[config.mk]
export PLATFORM = asap7
export DESIGN_NAME = ctrl_decode_fsm
export DESIGN_NICKNAME = d
export VERILOG_FILES = /design/src/rtl/ctrl_decode_fsm.sv
export SDC_FILE = /design/constraint.sdc
export NUM_CORES = 1
export LEC_CHECK = 0
export BUFFER_PORTS_ARGS = -buffer_cell BUFx2_ASAP7_75t_R
export CAP_MARGIN = 40
export CORE_MARGIN = 1.2
export CORE_UTILIZATION = 32
export CORNER = TC
export CTS_CLUSTER_SIZE = 8
export DETAILED_ROUTE_END_ITERATION = 7
export SYNTH_ARGS = -nofsm -noshare
export SYNTH_HDL_FRONTEND = slang
export SYNTH_SLANG_ARGS = --single-unit
[constraint.sdc]
# times in ps, capacitances in fF
create_clock -name clk -period 570 [get_ports clk]
set_input_delay 57 -clock clk [delete_from_list [all_inputs] [get_ports clk]]
set_output_delay 57 -clock clk [all_outputs]
set_load 2 [all_outputs]
[src/rtl/ctrl_decode_fsm.sv]
// ctrl_decode_fsm: multi-cycle FETCH/DECODE/EXEC/MEM/WB controller producing ALU fs codes and datapath controls.
// Optional retire counter output retire_cnt is enabled by defining CTRL_RETIRE_CNT_EN.
module ctrl_decode_fsm #(
  parameter int PC_WIDTH = 8,
  parameter int nBit = 16,
  parameter logic [PC_WIDTH-1:0] RESET_PC = '0
) (
  input  logic                clk,
  input  logic                rst,
  output logic                instr_req,
  output logic [PC_WIDTH-1:0] instr_addr,
  input  logic                instr_valid,
  input  logic [nBit-1:0]     instr_in,
  output logic [2:0]          fs,
  output logic [2:0]          rd_addr,
  output logic [2:0]          rs_addr,
  output logic [2:0]          rt_addr,
  output logic [nBit-1:0]     imm,
  output logic [1:0]          wb_sel,
  output logic                reg_we,
  output logic                mem_req,
  output logic                mem_we,
  input  logic                mem_ready,
  input  logic                alu_zero,
  output logic                halted,
  output logic                illegal
`ifdef CTRL_RETIRE_CNT_EN
  ,
  output logic [15:0]         retire_cnt
`endif
);
  typedef enum logic [2:0] {FETCH, DECODE, EXEC, MEM, WB, HALT} state_t;
  state_t state;
  logic [nBit-1:0] ir;
  logic [PC_WIDTH-1:0] pc;
  logic [nBit-1:0] imm_x;
  logic [3:0] op;
  logic is_alu, is_ldi, is_ld, is_st, is_jmp, is_bz, is_halt, legal;
  logic [2:0] fs_d;
  assign op      = ir[15:12];
  assign is_alu  = op >= 4'h1 && op <= 4'h6;
  assign is_ldi  = op == 4'h7;
  assign is_ld   = op == 4'h8;
  assign is_st   = op == 4'h9;
  assign is_jmp  = op == 4'hA;
  assign is_bz   = op == 4'hB;
  assign is_halt = op == 4'hF;
  assign legal   = op <= 4'hB || is_halt;
  assign imm_x   = {{(nBit-8){1'b0}}, ir[7:0]};
  // BZ routes the tested register through the ALU as OR(r,r) so alu_zero reflects it
  assign fs_d    = is_alu ? 3'(op - 4'd1) : is_bz ? 3'b011 : 3'b000;
  assign instr_addr = pc;
  always_ff @(posedge clk) begin
    if (rst) begin
      state     <= FETCH;
      pc        <= RESET_PC;
      ir        <= '0;
      instr_req <= 1'b0;
      fs        <= '0;
      rd_addr   <= '0;
      rs_addr   <= '0;
      rt_addr   <= '0;
      imm       <= '0;
      wb_sel    <= '0;
      reg_we    <= 1'b0;
      mem_req   <= 1'b0;
      mem_we    <= 1'b0;
      halted    <= 1'b0;
      illegal   <= 1'b0;
    end else begin
      reg_we <= 1'b0;
      case (state)
        FETCH: begin
          if (!instr_req) instr_req <= 1'b1;
          else if (instr_valid) begin
            ir        <= instr_in;
            pc        <= pc + PC_WIDTH'(1);
            instr_req <= 1'b0;
            state     <= DECODE;
          end
        end
        DECODE: begin
          rd_addr <= ir[11:9];
          rs_addr <= is_bz ? ir[11:9] : ir[8:6];
          rt_addr <= is_bz ? ir[11:9] : ir[5:3];
          imm     <= imm_x;
          fs      <= fs_d;
          wb_sel  <= is_ldi ? 2'b01 : is_ld ? 2'b10 : 2'b00;
          state   <= EXEC;
        end
        EXEC: begin
          if (is_alu || is_ldi) begin
            reg_we <= 1'b1;
            state  <= WB;
          end else if (is_ld || is_st) begin
            mem_req <= 1'b1;
            mem_we  <= is_st;
            state   <= MEM;
          end else if (is_halt) begin
            halted <= 1'b1;
            state  <= HALT;
          end else begin
            instr_req <= 1'b1;
            state     <= FETCH;
          end
          if (is_jmp || (is_bz && alu_zero)) pc <= imm_x[PC_WIDTH-1:0];
          if (!legal) illegal <= 1'b1;
        end
        MEM: begin
          if (mem_ready) begin
            mem_req   <= 1'b0;
            mem_we    <= 1'b0;
            reg_we    <= is_ld;
            instr_req <= is_st;
            state     <= is_ld ? WB : FETCH;
          end
        end
        WB: begin
          instr_req <= 1'b1;
          state     <= FETCH;
        end
        default: ;
      endcase
    end
  end
`ifdef CTRL_RETIRE_CNT_EN
  logic retire;
  assign retire = (state == EXEC && !(is_alu || is_ldi || is_ld || is_st)) ||
                  (state == MEM && mem_ready && is_st) || state == WB;
  always_ff @(posedge clk) retire_cnt <= rst ? '0 : retire_cnt + 16'(retire);
`endif
endmodule

Word level (Yosys, flattened, before mapping)
Index checks and enable logic that the tools add are counted.
Widths: inputs -> output; s select.
{"block": "classes", "n_addsub": 2, "n_lt_le_gt_ge": 3, "eq_ne": 18, "n_mux": 35, "n_bitwise": 3, "reduce_logical": 18}
{"op": "$mux 3", "count": 10}
{"op": "$mux 8", "count": 3}
{"op": "$eq 4x4->1 const B", "count": 5}
{"op": "$ne 2x2->1 const B", "count": 8}
{"op": "$pmux 8 s2", "count": 1}
{"op": "$reduce_and 4->1", "count": 4}
{"op": "$pmux 3 s5", "count": 1}
{"op": "$mux 1", "count": 13}
{"op": "$add 8x1->8 const B", "count": 1}
{"op": "$eq 3x2->1 const B", "count": 2}
{"op": "$mux 2", "count": 3}
{"op": "$pmux 1 s2", "count": 3}
{"op": "$reduce_and 5->1", "count": 1}
{"op": "$reduce_bool 5->1", "count": 1}
{"op": "$eq 4x3->1 const B", "count": 1}
{"op": "$ge 4x1->1 const B", "count": 1}
{"op": "$le 4x3->1 const B", "count": 1}
{"op": "$le 4x4->1 const B", "count": 1}
{"op": "$logic_or 1x1->1", "count": 4}
{"op": "$pmux 1 s4", "count": 1}
{"op": "$reduce_bool 2->1", "count": 2}
{"op": "$reduce_bool 4->1", "count": 1}
{"op": "$eq 3x1->1 const B", "count": 1}
{"op": "$eq 3x3->1 const B", "count": 1}
{"op": "other kinds (6)", "count": 9}
{"block": "totals", "register_bits": 55, "in_bits": 21, "elab_cells": 94}

Logic depth before layout (Yosys ltp)
Gate-level depths: netlist of run 1.
{"block": "logic_depth", "word_depth": 5, "mapped_depth": 7, "ltp_nobuf": 5}

Worst setup path before layout of run 1
OpenSTA, ideal clock, no wires.
{"block": "synth_timing", "path_type": "reg-to-reg", "from": "register state[2]", "to": "register state[2]", "setup_time_ps": 20.1, "t_arrival_ps": 246.2, "setup_slack_ps": 303.7, "stages_incl_launch_ff": 7, "synth_period_minus_slack_ps": 266.3, "cell_sequence": "DFFHQNx1 -> INVx4 -> OR3x1 -> BUFx6f -> OR5x1 -> NAND2x1 -> OA211x2"}
{"block": "synth_via", "elab_chain_cells": 3}
{"item": "start: declaration", "line_no": "33", "text": "state_t state;"}
{"item": "start signal: assignment", "line_no": "115", "text": "state <= is_ld ? WB : FETCH;"}
{"item": "$eq 3x2->1, or another cell as far along", "line_no": "72", "text": "case (state)"}
{"item": "$reduce_bool 5->1 (no line) / $ne 2x2->1 (equally long branches)"}
{"item": "$reduce_and 4->1 (no line)"}
Several ways; a longest one is shown, not always the timed one.
A chain may end at the register's enable or synchronous reset.

Worst setup path after layout of run 1
{"block": "layout_timing", "from": "register state[0]", "to": "register pc[6], in the netlist instr_addr[6]"}
{"block": "layout_via", "elab_chain_cells": 3}
{"item": "$eq 3x2->1 / $logic_not 3->1 (equally long branches)", "line_no": "72"}
{"item": "$ne 2x2->1 (no line) / $reduce_bool 2->1 (equally long branches)"}
{"item": "$reduce_and 4->1 (no line)"}
{"item": "end signal: assignment", "line_no": "77", "text": "pc <= pc + PC_WIDTH'(1);"}
{"item": "end signal: assignment", "line_no": "106", "text": "if (is_jmp || (is_bz && alu_zero)) pc <= imm_x[PC_WIDTH-1:0];"}
{"item": "end: declaration", "line_no": "35", "text": "logic [PC_WIDTH-1:0] pc;"}
Several ways; a longest one is shown, not always the timed one.

==> impl_metrics.env, run 1 <==
export IMPL_outcome="finished clean"
export IMPL_synth_top_cell_area_share=0.397
export IMPL_synth_seq_area_share=0.397
export IMPL_reg2reg_depth=5
export IMPL_clkLatencyLatePin_ps=61
export IMPL_required_ps=618
export IMPL_ctsLongestPathBuffers=2
export IMPL_rsz0062_at_grt="no"
export IMPL_insertedDiodeCount=0
export IMPL_critPathSlowestCell="DFFHQNx1"
export IMPL_vias=2940
export IMPL_drive_gt1_frac=0.384
export IMPL_synth_cell_area_um2=40.4
export IMPL_drtIter0Drc=66
export IMPL_groute_usage_overall=0.0548
export IMPL_worstPathArrival_ps=397
export IMPL_cp_top_family="simple AND/OR/NAND/NOR gates"
export IMPL_finalCritPeriodShare=0.612
export IMPL_rows=41
export IMPL_fin_skew_ps=5.17
export IMPL_final_common_cell="BUFx2"
export IMPL_dp_worst_setup_slack_ps=227
export IMPL_fmax_ghz=2.87
export IMPL_dr_pass1_iters=4
export IMPL_hp_class="input pin to register"
export IMPL_ios=65
export IMPL_crit_path_end_kind="register"
export IMPL_grt_max_degree=50
export IMPL_final_cell_mix="BUFx2, DFFHQNx1, INVx1, OA211x2, NAND2x1"
export IMPL_root_buffer="BUFx4"
export IMPL_multi_input_area_um2=19.8
export IMPL_period_needed_ps=349
export IMPL_ant_nets=0
export IMPL_cts_setup_buffers=0
export IMPL_hold_buffers=0
export IMPL_worstMarginPinSlew_ps=225
export IMPL_hold_viol=0
export IMPL_fin_setup_tns_ps=0
export IMPL_via_per_inst=6.55
export IMPL_regArea_um2=16.0
export IMPL_max_slew_margin_rel=0.298
export IMPL_hold_ws_ps=22.1
export IMPL_fin_util=0.368
export IMPL_cts_buffers=5
export IMPL_cts_resized=0
export IMPL_synth_ff_type="DFFHQNx1"
export IMPL_avgRoutedWirePerCell_um=1.88
export IMPL_h_tree_depth=2
export IMPL_crit_reg2reg_capture="instr_addr[6]$_SDFFE_PP0P_"
export IMPL_timing_rr_start="state[0]$_SDFFE_PP0P_"
export IMPL_synth_distinct_cells=28
export IMPL_cp_max_fo=18
export IMPL_holdPathStages=2
export IMPL_grt_pass1_vias=2640
export IMPL_initial_core_util=0.326
export IMPL_synth_area_leader_cell="DFFHQNx1"
export IMPL_fp_dieH_um=13.6
export IMPL_core_um2=124
export IMPL_critPathLaunch="state[0]$_SDFFE_PP0P_"
export IMPL_cts_sinks=55
export IMPL_synth_seq_cells=55
export IMPL_irDropWorstVdd_v=0.00273
export IMPL_gp_congestion=0.554
export IMPL_path_clk_slew_ps=30
export IMPL_synthArstFlopShare=0
export IMPL_cpPeakStageDelay_ps=95
export IMPL_numPortBuffers=56
export IMPL_synth_cells=327
export IMPL_grt_overflow=0
export IMPL_cts_tree="built"
export IMPL_die_w_um=13.6
export IMPL_grt_pass1_wl_um=1300
export IMPL_hpwl_um=622
export IMPL_worstSetupPathType="register to register"
export IMPL_synthToLayoutAreaGrowth_pct=12.8
export IMPL_synth_avg_cell_area_um2=0.124
export IMPL_wl_um=843
export IMPL_nFillCells=627
export IMPL_power_density_nw_per_um2=7450
export IMPL_r2r_setup_slack_ps=221
export IMPL_crit_cells=5
export IMPL_yosys_warnings=1
export IMPL_ys_top_cells_by_area="DFFHQNx1, OA211x2, NAND2x1"
export IMPL_setup_violations=0
export IMPL_start_kind="register"
export IMPL_die_area_um2=186
export IMPL_timing_critical_path_to="instr_addr[6]$_SDFFE_PP0P_"
export IMPL_critPathBufInv=1
export IMPL_finalWorstSetupSlack_ps=221
export IMPL_final_nets=388
export IMPL_leakagePower_nw=41.4
export IMPL_final_cell_area_um2=45.6
export IMPL_drc=0
export IMPL_placed_cell_area_um2=44.8
export IMPL_drv_cap=0
export IMPL_worstPathCellList="INVx1, OR3x1, OAI21x1, AND2x2, AO32x1"
export IMPL_drv_slew=0
==> where the power goes <==
| group | switching [W] | total [W] | leakage [nW] | internal, W |
|---|---|---|---|---|
| clock | 0.0000384 | 0.0000570 | 0.878 | 0.0000186 |
| combinational | 0.0000581 | 0.000115 | 28.3 | 0.0000567 |
| sequential | 0.0000212 | 0.000168 | 12.2 | 0.000146 |
==> through the flow <==
stage	total power, W	cells
after detailed placement	0.000288	442
final	0.000340	449
after global placement	0.000288	442
after CTS	0.000342	449
after floorplan	0.000269	334
after global routing	0.000352	449
==> state kept, by name, summed over array words and instances (netlist names), 2 cells and up <==
signal	flops
ir	16
imm	8
instr_addr	8
fs	3
rd_addr	3
rs_addr	3
rt_addr	3
state	3
wb_sel	2
==> worst register-to-register path: cells and delay by family (launching register included) <==
family          cells  stage delay (ps)
compound gates      2               92
buf+inv             1               33
simple gates        2              118
flops               1               95
==> kinds of logic after synthesis <==
kind of cell,synth area share
xor+xnor,0.00794
other cells,0.00108
compound gates,0.273
simple gates,0.209
flops,0.397
buf+inv,0.112
==> synth_stat cells, drive strengths merged (2+ instances only) <==
cell type,number
AO21,17
OA211,39
XOR2,2
AOI21,11
AND4,6
BUF,32
OR4,8
AND2,12
OA21,19
AO32,4
NOR2,8
OR3,8
AOI211,3
OAI21,4
AND3,9
DFFHQN,55
OR2,2
NAND2,38
INV,45
==> how the worst min path moves through the flow <==
stage | from | end | slack [ps]
floorplan | illegal$_SDFFE_PP0P_ | illegal$_SDFFE_PP0P_ | 52
global placement | illegal$_SDFFE_PP0P_ | illegal$_SDFFE_PP0P_ | 54
detailed placement | illegal$_SDFFE_PP0P_ | illegal$_SDFFE_PP0P_ | 54
CTS | rst | instr_addr[2]$_SDFFE_PP0P_ | 22
global route | instr_in[11] | ir[11]$_SDFFE_PP0P_ | 20
finish | rst | instr_addr[2]$_SDFFE_PP0P_ | 22
==> final cells by class <==
| cell class | count | share of cell area |
|---|---|---|
| Clock buffer | 5 | 0.0112 |
| Clock inverter | 2 | 0.00480 |
| Multi-Input combinational cell | 194 | 0.434 |
| Inverter | 45 | 0.0442 |
| Tie cell | 8 | 0.00768 |
| Sequential cell | 55 | 0.352 |
| Timing Repair Buffer | 58 | 0.0934 |
| Tap cell | 82 | 0.0525 |
==> per-layer routing <==
metal	vias to the layer above	global-route usage	routed length [µm]
M1	1176	-	-
M2	1552	0.134	362
M3	179	0.0966	362
M4	33	0.0231	86
M5	0	0.0158	32
M6	0	0	0
M7	-	0	0
No activity file was read; power rests on OpenSTA's default activity.
==> run 2: changes to the inputs <==
Clock period 570 ps to 320 ps, I/O delays scaled along.
==> run 2 against run 1 <==
Effect of this change: design area is 5.9% higher; global-route usage is 0.39 points higher; clock power is 86% higher; sequential share of layout area shrank 2.0 points; setup slack lost 190 ps; largest power group unchanged; sequential cell count unchanged.
==> impl_metrics.env, run 2 (same netlist as run 1, synthesis figures left out) <==
export IMPL_outcome="finished clean"
export IMPL_h_tree_depth=2
export IMPL_cts_tree="built"
export IMPL_required_ps=369
export IMPL_hpwl_um=644
export IMPL_cts_sinks=55
export IMPL_p_int_w=0.000409
export IMPL_crit_path_end_kind="register"
export IMPL_clkLatencyLatePin_ps=63
export IMPL_power_frac_comb=0.368
export IMPL_final_cells=480
export IMPL_hp_class="input pin to register"
export IMPL_dr_pass1_iters=3
export IMPL_worstMarginPinSlew_ps=130
export IMPL_final_nets=418
export IMPL_wl_um=864
export IMPL_power_switching_w=0.000218
export IMPL_finalCritPeriodShare=0.907
export IMPL_cts_setup_buffers=0
export IMPL_path_clk_slew_ps=32
export IMPL_vias=3043
export IMPL_grt_overflow=0
export IMPL_reg2reg_depth=6
export IMPL_drive_gt1_frac=0.435
export IMPL_setup_violations=0
export IMPL_r2r_setup_slack_ps=30
export IMPL_grt_max_degree=50
export IMPL_dp_worst_setup_slack_ps=11.5
export IMPL_crit_reg2reg_capture="instr_addr[6]$_SDFFE_PP0P_"
export IMPL_via_per_inst=6.34
export IMPL_rsz0062_at_grt="no"
export IMPL_worstPathCellList="INVx1, OR3x1, BUFx6f, OAI21x1, AND2x2, AO32x1"
export IMPL_grt_pass1_vias=2951
export IMPL_busiest_layer="M2"
export IMPL_core_um2=124
export IMPL_final_common_cell="BUFx2"
export IMPL_crit_cells=6
export IMPL_cpPeakStageDelay_ps=82
export IMPL_rows=41
export IMPL_cp_top_family="flip-flops"
export IMPL_fmax_ghz=3.44
export IMPL_insertedDiodeCount=0
export IMPL_swShare=0.347
export IMPL_drtIter0Drc=70
export IMPL_finalWorstSetupSlack_ps=29.6
export IMPL_power_density_nw_per_um2=13000
export IMPL_drc=0
export IMPL_gp_congestion=0.550
export IMPL_grt_pass1_wl_um=1400
export IMPL_die_w_um=13.6
export IMPL_m4_usage=0.0233
export IMPL_leakagePower_nw=45.6
export IMPL_grt_util_m3=0.110
export IMPL_critPathLaunch="state[0]$_SDFFE_PP0P_"
export IMPL_cp_max_fo=15
export IMPL_irDropWorstVdd_v=0.00388
export IMPL_timing_rr_start="state[0]$_SDFFE_PP0P_"
export IMPL_fin_skew_ps=5.47
export IMPL_sequentialPowerShare=0.463
export IMPL_critPathSlowestCell="DFFHQNx1"
export IMPL_ios=65
export IMPL_fp_dieH_um=13.6
export IMPL_p_clk_frac=0.169
export IMPL_die_area_um2=186
export IMPL_fin_setup_tns_ps=0
export IMPL_cts_buffers=5
export IMPL_initial_core_util=0.326
export IMPL_timing_critical_path_to="instr_addr[6]$_SDFFE_PP0P_"
export IMPL_worstSetupPathType="register to register"
export IMPL_drv_slew=0
export IMPL_ctsLongestPathBuffers=2
export IMPL_use_m2=0.134
export IMPL_groute_usage_overall=0.0587
export IMPL_top_register="ir"
export IMPL_final_cell_mix="BUFx2, DFFHQNx1, INVx1, OA211x2, NAND2x1"
export IMPL_avgRoutedWirePerCell_um=1.80
export IMPL_ant_nets=0
export IMPL_synthToLayoutAreaGrowth_pct=19.5
export IMPL_root_buffer="BUFx4"
export IMPL_dp_cells=455
export IMPL_max_slew_margin_rel=0.593
export IMPL_drv_cap=0
export IMPL_hold_viol=0
export IMPL_start_kind="register"
export IMPL_largest_reg_flops=16
export IMPL_critPathBufInv=2
export IMPL_period_needed_ps=290
export IMPL_worstPathArrival_ps=339
export IMPL_numPortBuffers=56
[run 2: changes by cell type in the layout (fill, tap and decap cells not counted)]
cell    before  now
OR4x1        8    7
BUFx2       56   73
OR4x2        0    1
INVx3        0    1
BUFx3        2   11
BUFx6f       0    4
[run 2: how the worst min path moves through the flow]
stage,depth (start not counted),to,from,slack [ps]
floorplan,1,ir[10]$_SDFFE_PP0P_,instr_in[10],51
global placement,1,halted$_SDFFE_PP0P_,halted$_SDFFE_PP0P_,54
detailed placement,1,halted$_SDFFE_PP0P_,halted$_SDFFE_PP0P_,54
CTS,3,instr_addr[4]$_SDFFE_PP0P_,rst,10
global route,3,instr_addr[4]$_SDFFE_PP0P_,rst,10
finish,3,instr_addr[4]$_SDFFE_PP0P_,rst,10
[run 2: power by group through the flow]
stage | sequential [W] | combinational (W) | clock, W
after floorplan | 0.000293 | 0.000186 | 0
after global placement | 0.000300 | 0.000227 | 0
after detailed placement | 0.000301 | 0.000227 | 0
after CTS | 0.000291 | 0.000232 | 0.000109
after global routing | 0.000293 | 0.000244 | 0.000113
final | 0.000290 | 0.000231 | 0.000106
[run 2: final cells by class]
| cell class | count | area, µm² |
|---|---|---|
| fillers | 634 | 75.5 |
| multi-input cells | 194 | 19.8 |
| flip-flops and latches | 55 | 16.0 |
| repair buffers | 88 | 6.87 |
| well taps | 82 | 2.39 |
| inverters | 45 | 2.01 |
| clock buffers | 5 | 0.510 |
| tie cells | 8 | 0.350 |
| clock inverters | 3 | 0.292 |
[run 2: timing repair]
action                     CTS  global route
setup endpoints to repair    0             1
hold endpoints to repair    23             0
hold buffers                17             0
resized for setup            0             1
[run 2: worst reg2reg max path, delay by kind of cell (launching register included)]
kind / cells / stage delay (ps)
flip-flops: 1 / 82
AND/OR/NAND/NOR: 2 / 76
AO/OA/AOI/OAI: 2 / 62
buffers and inverters: 2 / 59
[run 2: through the flow]
stage	utilization	hold WS (ps)	instance area (µm²)	power (W)
6_report	0.390	9.81	48.3	0.000627
5_1_grt	0.390	10.2	48.3	0.000651
4_1_cts	0.390	10.1	48.2	0.000632
3_5_place_dp	0.373	54.3	46.2	0.000528
3_3_place_gp	0.373	53.7	46.2	0.000527
2_1_floorplan	-	51.4	40.7	0.000480
[run 2: metal layers]
layer / vias up / wire length (µm)
M6: 0 / 0
M1: 1237 / -
M3: 153 / 392
M5: 0 / 37
M7: - / 0
M2: 1617 / 355
M4: 36 / 78
==> run 3: changes to the inputs <==
Settings changed: REMOVE_ABC_BUFFERS set to 1.
==> run 3 against run 2 <==
Effect of this change: register-to-register slack improved by 12 ps; design area decreased by 0.60%; cell count decreased by 0.63%; sequential share of layout area increased by 0.20 points; setup slack improved by 12 ps; clock-buffer cell count increased by 2; combinational power decreased by 3%; via count increased by 0.69%; hold slack improved by 2.6 ps; power increased by 0.39%; sequential cell count unchanged; wire length decreased by 0.12%; highest routed layer unchanged.
==> impl_metrics.env, run 3 (same netlist as run 1, synthesis figures left out) <==
export IMPL_min_delay_start="rst"
export IMPL_cts_sinks=55
export IMPL_cts_buffers=5
export IMPL_final_nets=415
export IMPL_drc=0
export IMPL_leakagePower_nw=44.8
export IMPL_critPathBufInv=2
export IMPL_cts_resized=0
export IMPL_ant_nets=0
export IMPL_finalCritPeriodShare=0.870
export IMPL_avgRoutedWirePerCell_um=1.81
export IMPL_rsz0062_at_grt="no"
export IMPL_cp_max_fo=15
export IMPL_period_needed_ps=278
export IMPL_critPathSlowestCell="DFFHQNx1"
export IMPL_path_clk_slew_ps=31
export IMPL_max_slew_margin_rel=0.680
export IMPL_p_int_w=0.000419
export IMPL_swShare=0.334
export IMPL_fin_skew_ps=4.02
export IMPL_drv_slew=0
export IMPL_fmax_ghz=3.59
export IMPL_grt_pass1_wl_um=1360
export IMPL_hpwl_um=642
export IMPL_critPathLaunch="state[0]$_SDFFE_PP0P_"
export IMPL_die_area_um2=186
export IMPL_groute_usage_overall=0.0571
export IMPL_nFillCells=619
export IMPL_numPortBuffers=56
export IMPL_cts_tree="built"
export IMPL_irDropWorstVdd_v=0.00397
export IMPL_die_w_um=13.6
export IMPL_crit_path_end_kind="register"
export IMPL_timing_rr_start="state[0]$_SDFFE_PP0P_"
export IMPL_hp_class="input pin to register"
export IMPL_ios=65
export IMPL_ctsLongestPathBuffers=2
export IMPL_synthToLayoutAreaGrowth_pct=18.8
export IMPL_gp_congestion=0.544
export IMPL_fp_dieH_um=13.6
export IMPL_via_per_inst=6.42
export IMPL_final_cell_area_um2=48.0
export IMPL_outcome="finished clean"
export IMPL_insertedDiodeCount=0
export IMPL_rows=41
export IMPL_fin_setup_tns_ps=0
export IMPL_placed_cell_area_um2=45.8
export IMPL_final_cell_mix="BUFx2, DFFHQNx1, INVx1, OA211x2, NAND2x1"
export IMPL_required_ps=368
export IMPL_start_kind="register"
export IMPL_worstPathCellList="INVx1, OR3x1, BUFx6f, OAI21x1, AND2x2, AO32x1"
export IMPL_drtIter0Drc=105
export IMPL_final_common_cell="BUFx2"
export IMPL_grt_overflow=0
export IMPL_power_density_nw_per_um2=13100
export IMPL_clkLatencyLatePin_ps=60
export IMPL_dr_pass1_iters=3
export IMPL_p_clk_frac=0.182
export IMPL_routed_top_layer="M5"
export IMPL_initial_core_util=0.326
export IMPL_m4WireLength_um=76
export IMPL_dr_wl_m3_um=425
export IMPL_sequentialPowerShare=0.463
export IMPL_drive_gt1_frac=0.428
export IMPL_hold_viol=0
export IMPL_h_tree_depth=2
export IMPL_wl_m2_um=325
export IMPL_root_buffer="BUFx4"
export IMPL_vias=3064
export IMPL_top_register="ir"
export IMPL_cp_top_family="simple AND/OR/NAND/NOR gates"
export IMPL_worstSetupPathType="register to register"
export IMPL_power_frac_comb=0.355
export IMPL_worstMarginPinSlew_ps=102
export IMPL_cpPeakStageDelay_ps=71
export IMPL_drv_cap=0
export IMPL_power_switching_w=0.000210
export IMPL_power_w=0.000630
export IMPL_core_um2=124
export IMPL_grt_pass1_vias=2836
export IMPL_setup_violations=0
export IMPL_worstPathArrival_ps=326
export IMPL_grt_max_degree=40
export IMPL_wl_um=863
export IMPL_largest_reg_flops=16
[run 3: changes by cell type in the layout (fill, tap and decap cells not counted), sizes merged]
cell and change:
BUF -1, INV -2
[run 3: tightest hold or removal path, cell delays in order]
cell and delay, ps:
BUFx2 13, BUFx2 30, AOI21x1 13
[run 3: per-layer routing]
metal  vias up  global-route usage
M7           -                   0
M6           0                   0
M5           0              0.0164
M4          43              0.0224
M3         155               0.118
M2        1635               0.121
M1        1231                   -
[run 3: metrics by stage]
step                worst slack (ps)  instances  utilization  hold slack [ps]
floorplan                      -73.1        302            -             26.7
global route                    33.0        477        0.388             10.8
finish                          41.5        477        0.388             12.4
global placement                46.1        452        0.370             54.1
CTS                             44.1        471        0.384           0.0795
detailed placement              44.3        452        0.370             54.2
[run 3: repair_timing]
action,in CTS,in global routing
endpoints found under the hold margin,16,6
setup buffers,0,0
hold buffers,11,6
[run 3: area by class of cell]
| cell class | instances | area [µm²] | area share |
|---|---|---|---|
| multi-input cells | 194 | 19.8 | 0.412 |
| well taps | 82 | 2.39 | 0.0498 |
| clock inverters | 1 | 0.0729 | 0.00152 |
| tie cells | 8 | 0.350 | 0.00729 |
| clock buffers | 7 | 0.831 | 0.0173 |
| flip-flops and latches | 55 | 16.0 | 0.334 |
| inverters | 45 | 2.01 | 0.0419 |
| repair buffers | 85 | 6.49 | 0.135 |
[run 3: worst paths after layout]
path                           endpoint  slack, ps  cells after the start
max          instr_addr[6]$_SDFFE_PP0P_         42                      6
min                illegal$_SDFFE_PP0P_         12                      3
max reg2reg  instr_addr[6]$_SDFFE_PP0P_         42                      6
min reg2reg        illegal$_SDFFE_PP0P_         53                      1
[run 3: power groups by stage]
| stage | Clock [W] | Combinational, W | Sequential (W) |
|---|---|---|---|
| after floorplan | 0 | 0.000162 | 0.000303 |
| after global placement | 0 | 0.000219 | 0.000301 |
| after detailed placement | 0 | 0.000220 | 0.000301 |
| after CTS | 0.000117 | 0.000224 | 0.000292 |
| after global routing | 0.000122 | 0.000236 | 0.000294 |
| final | 0.000115 | 0.000223 | 0.000291 |
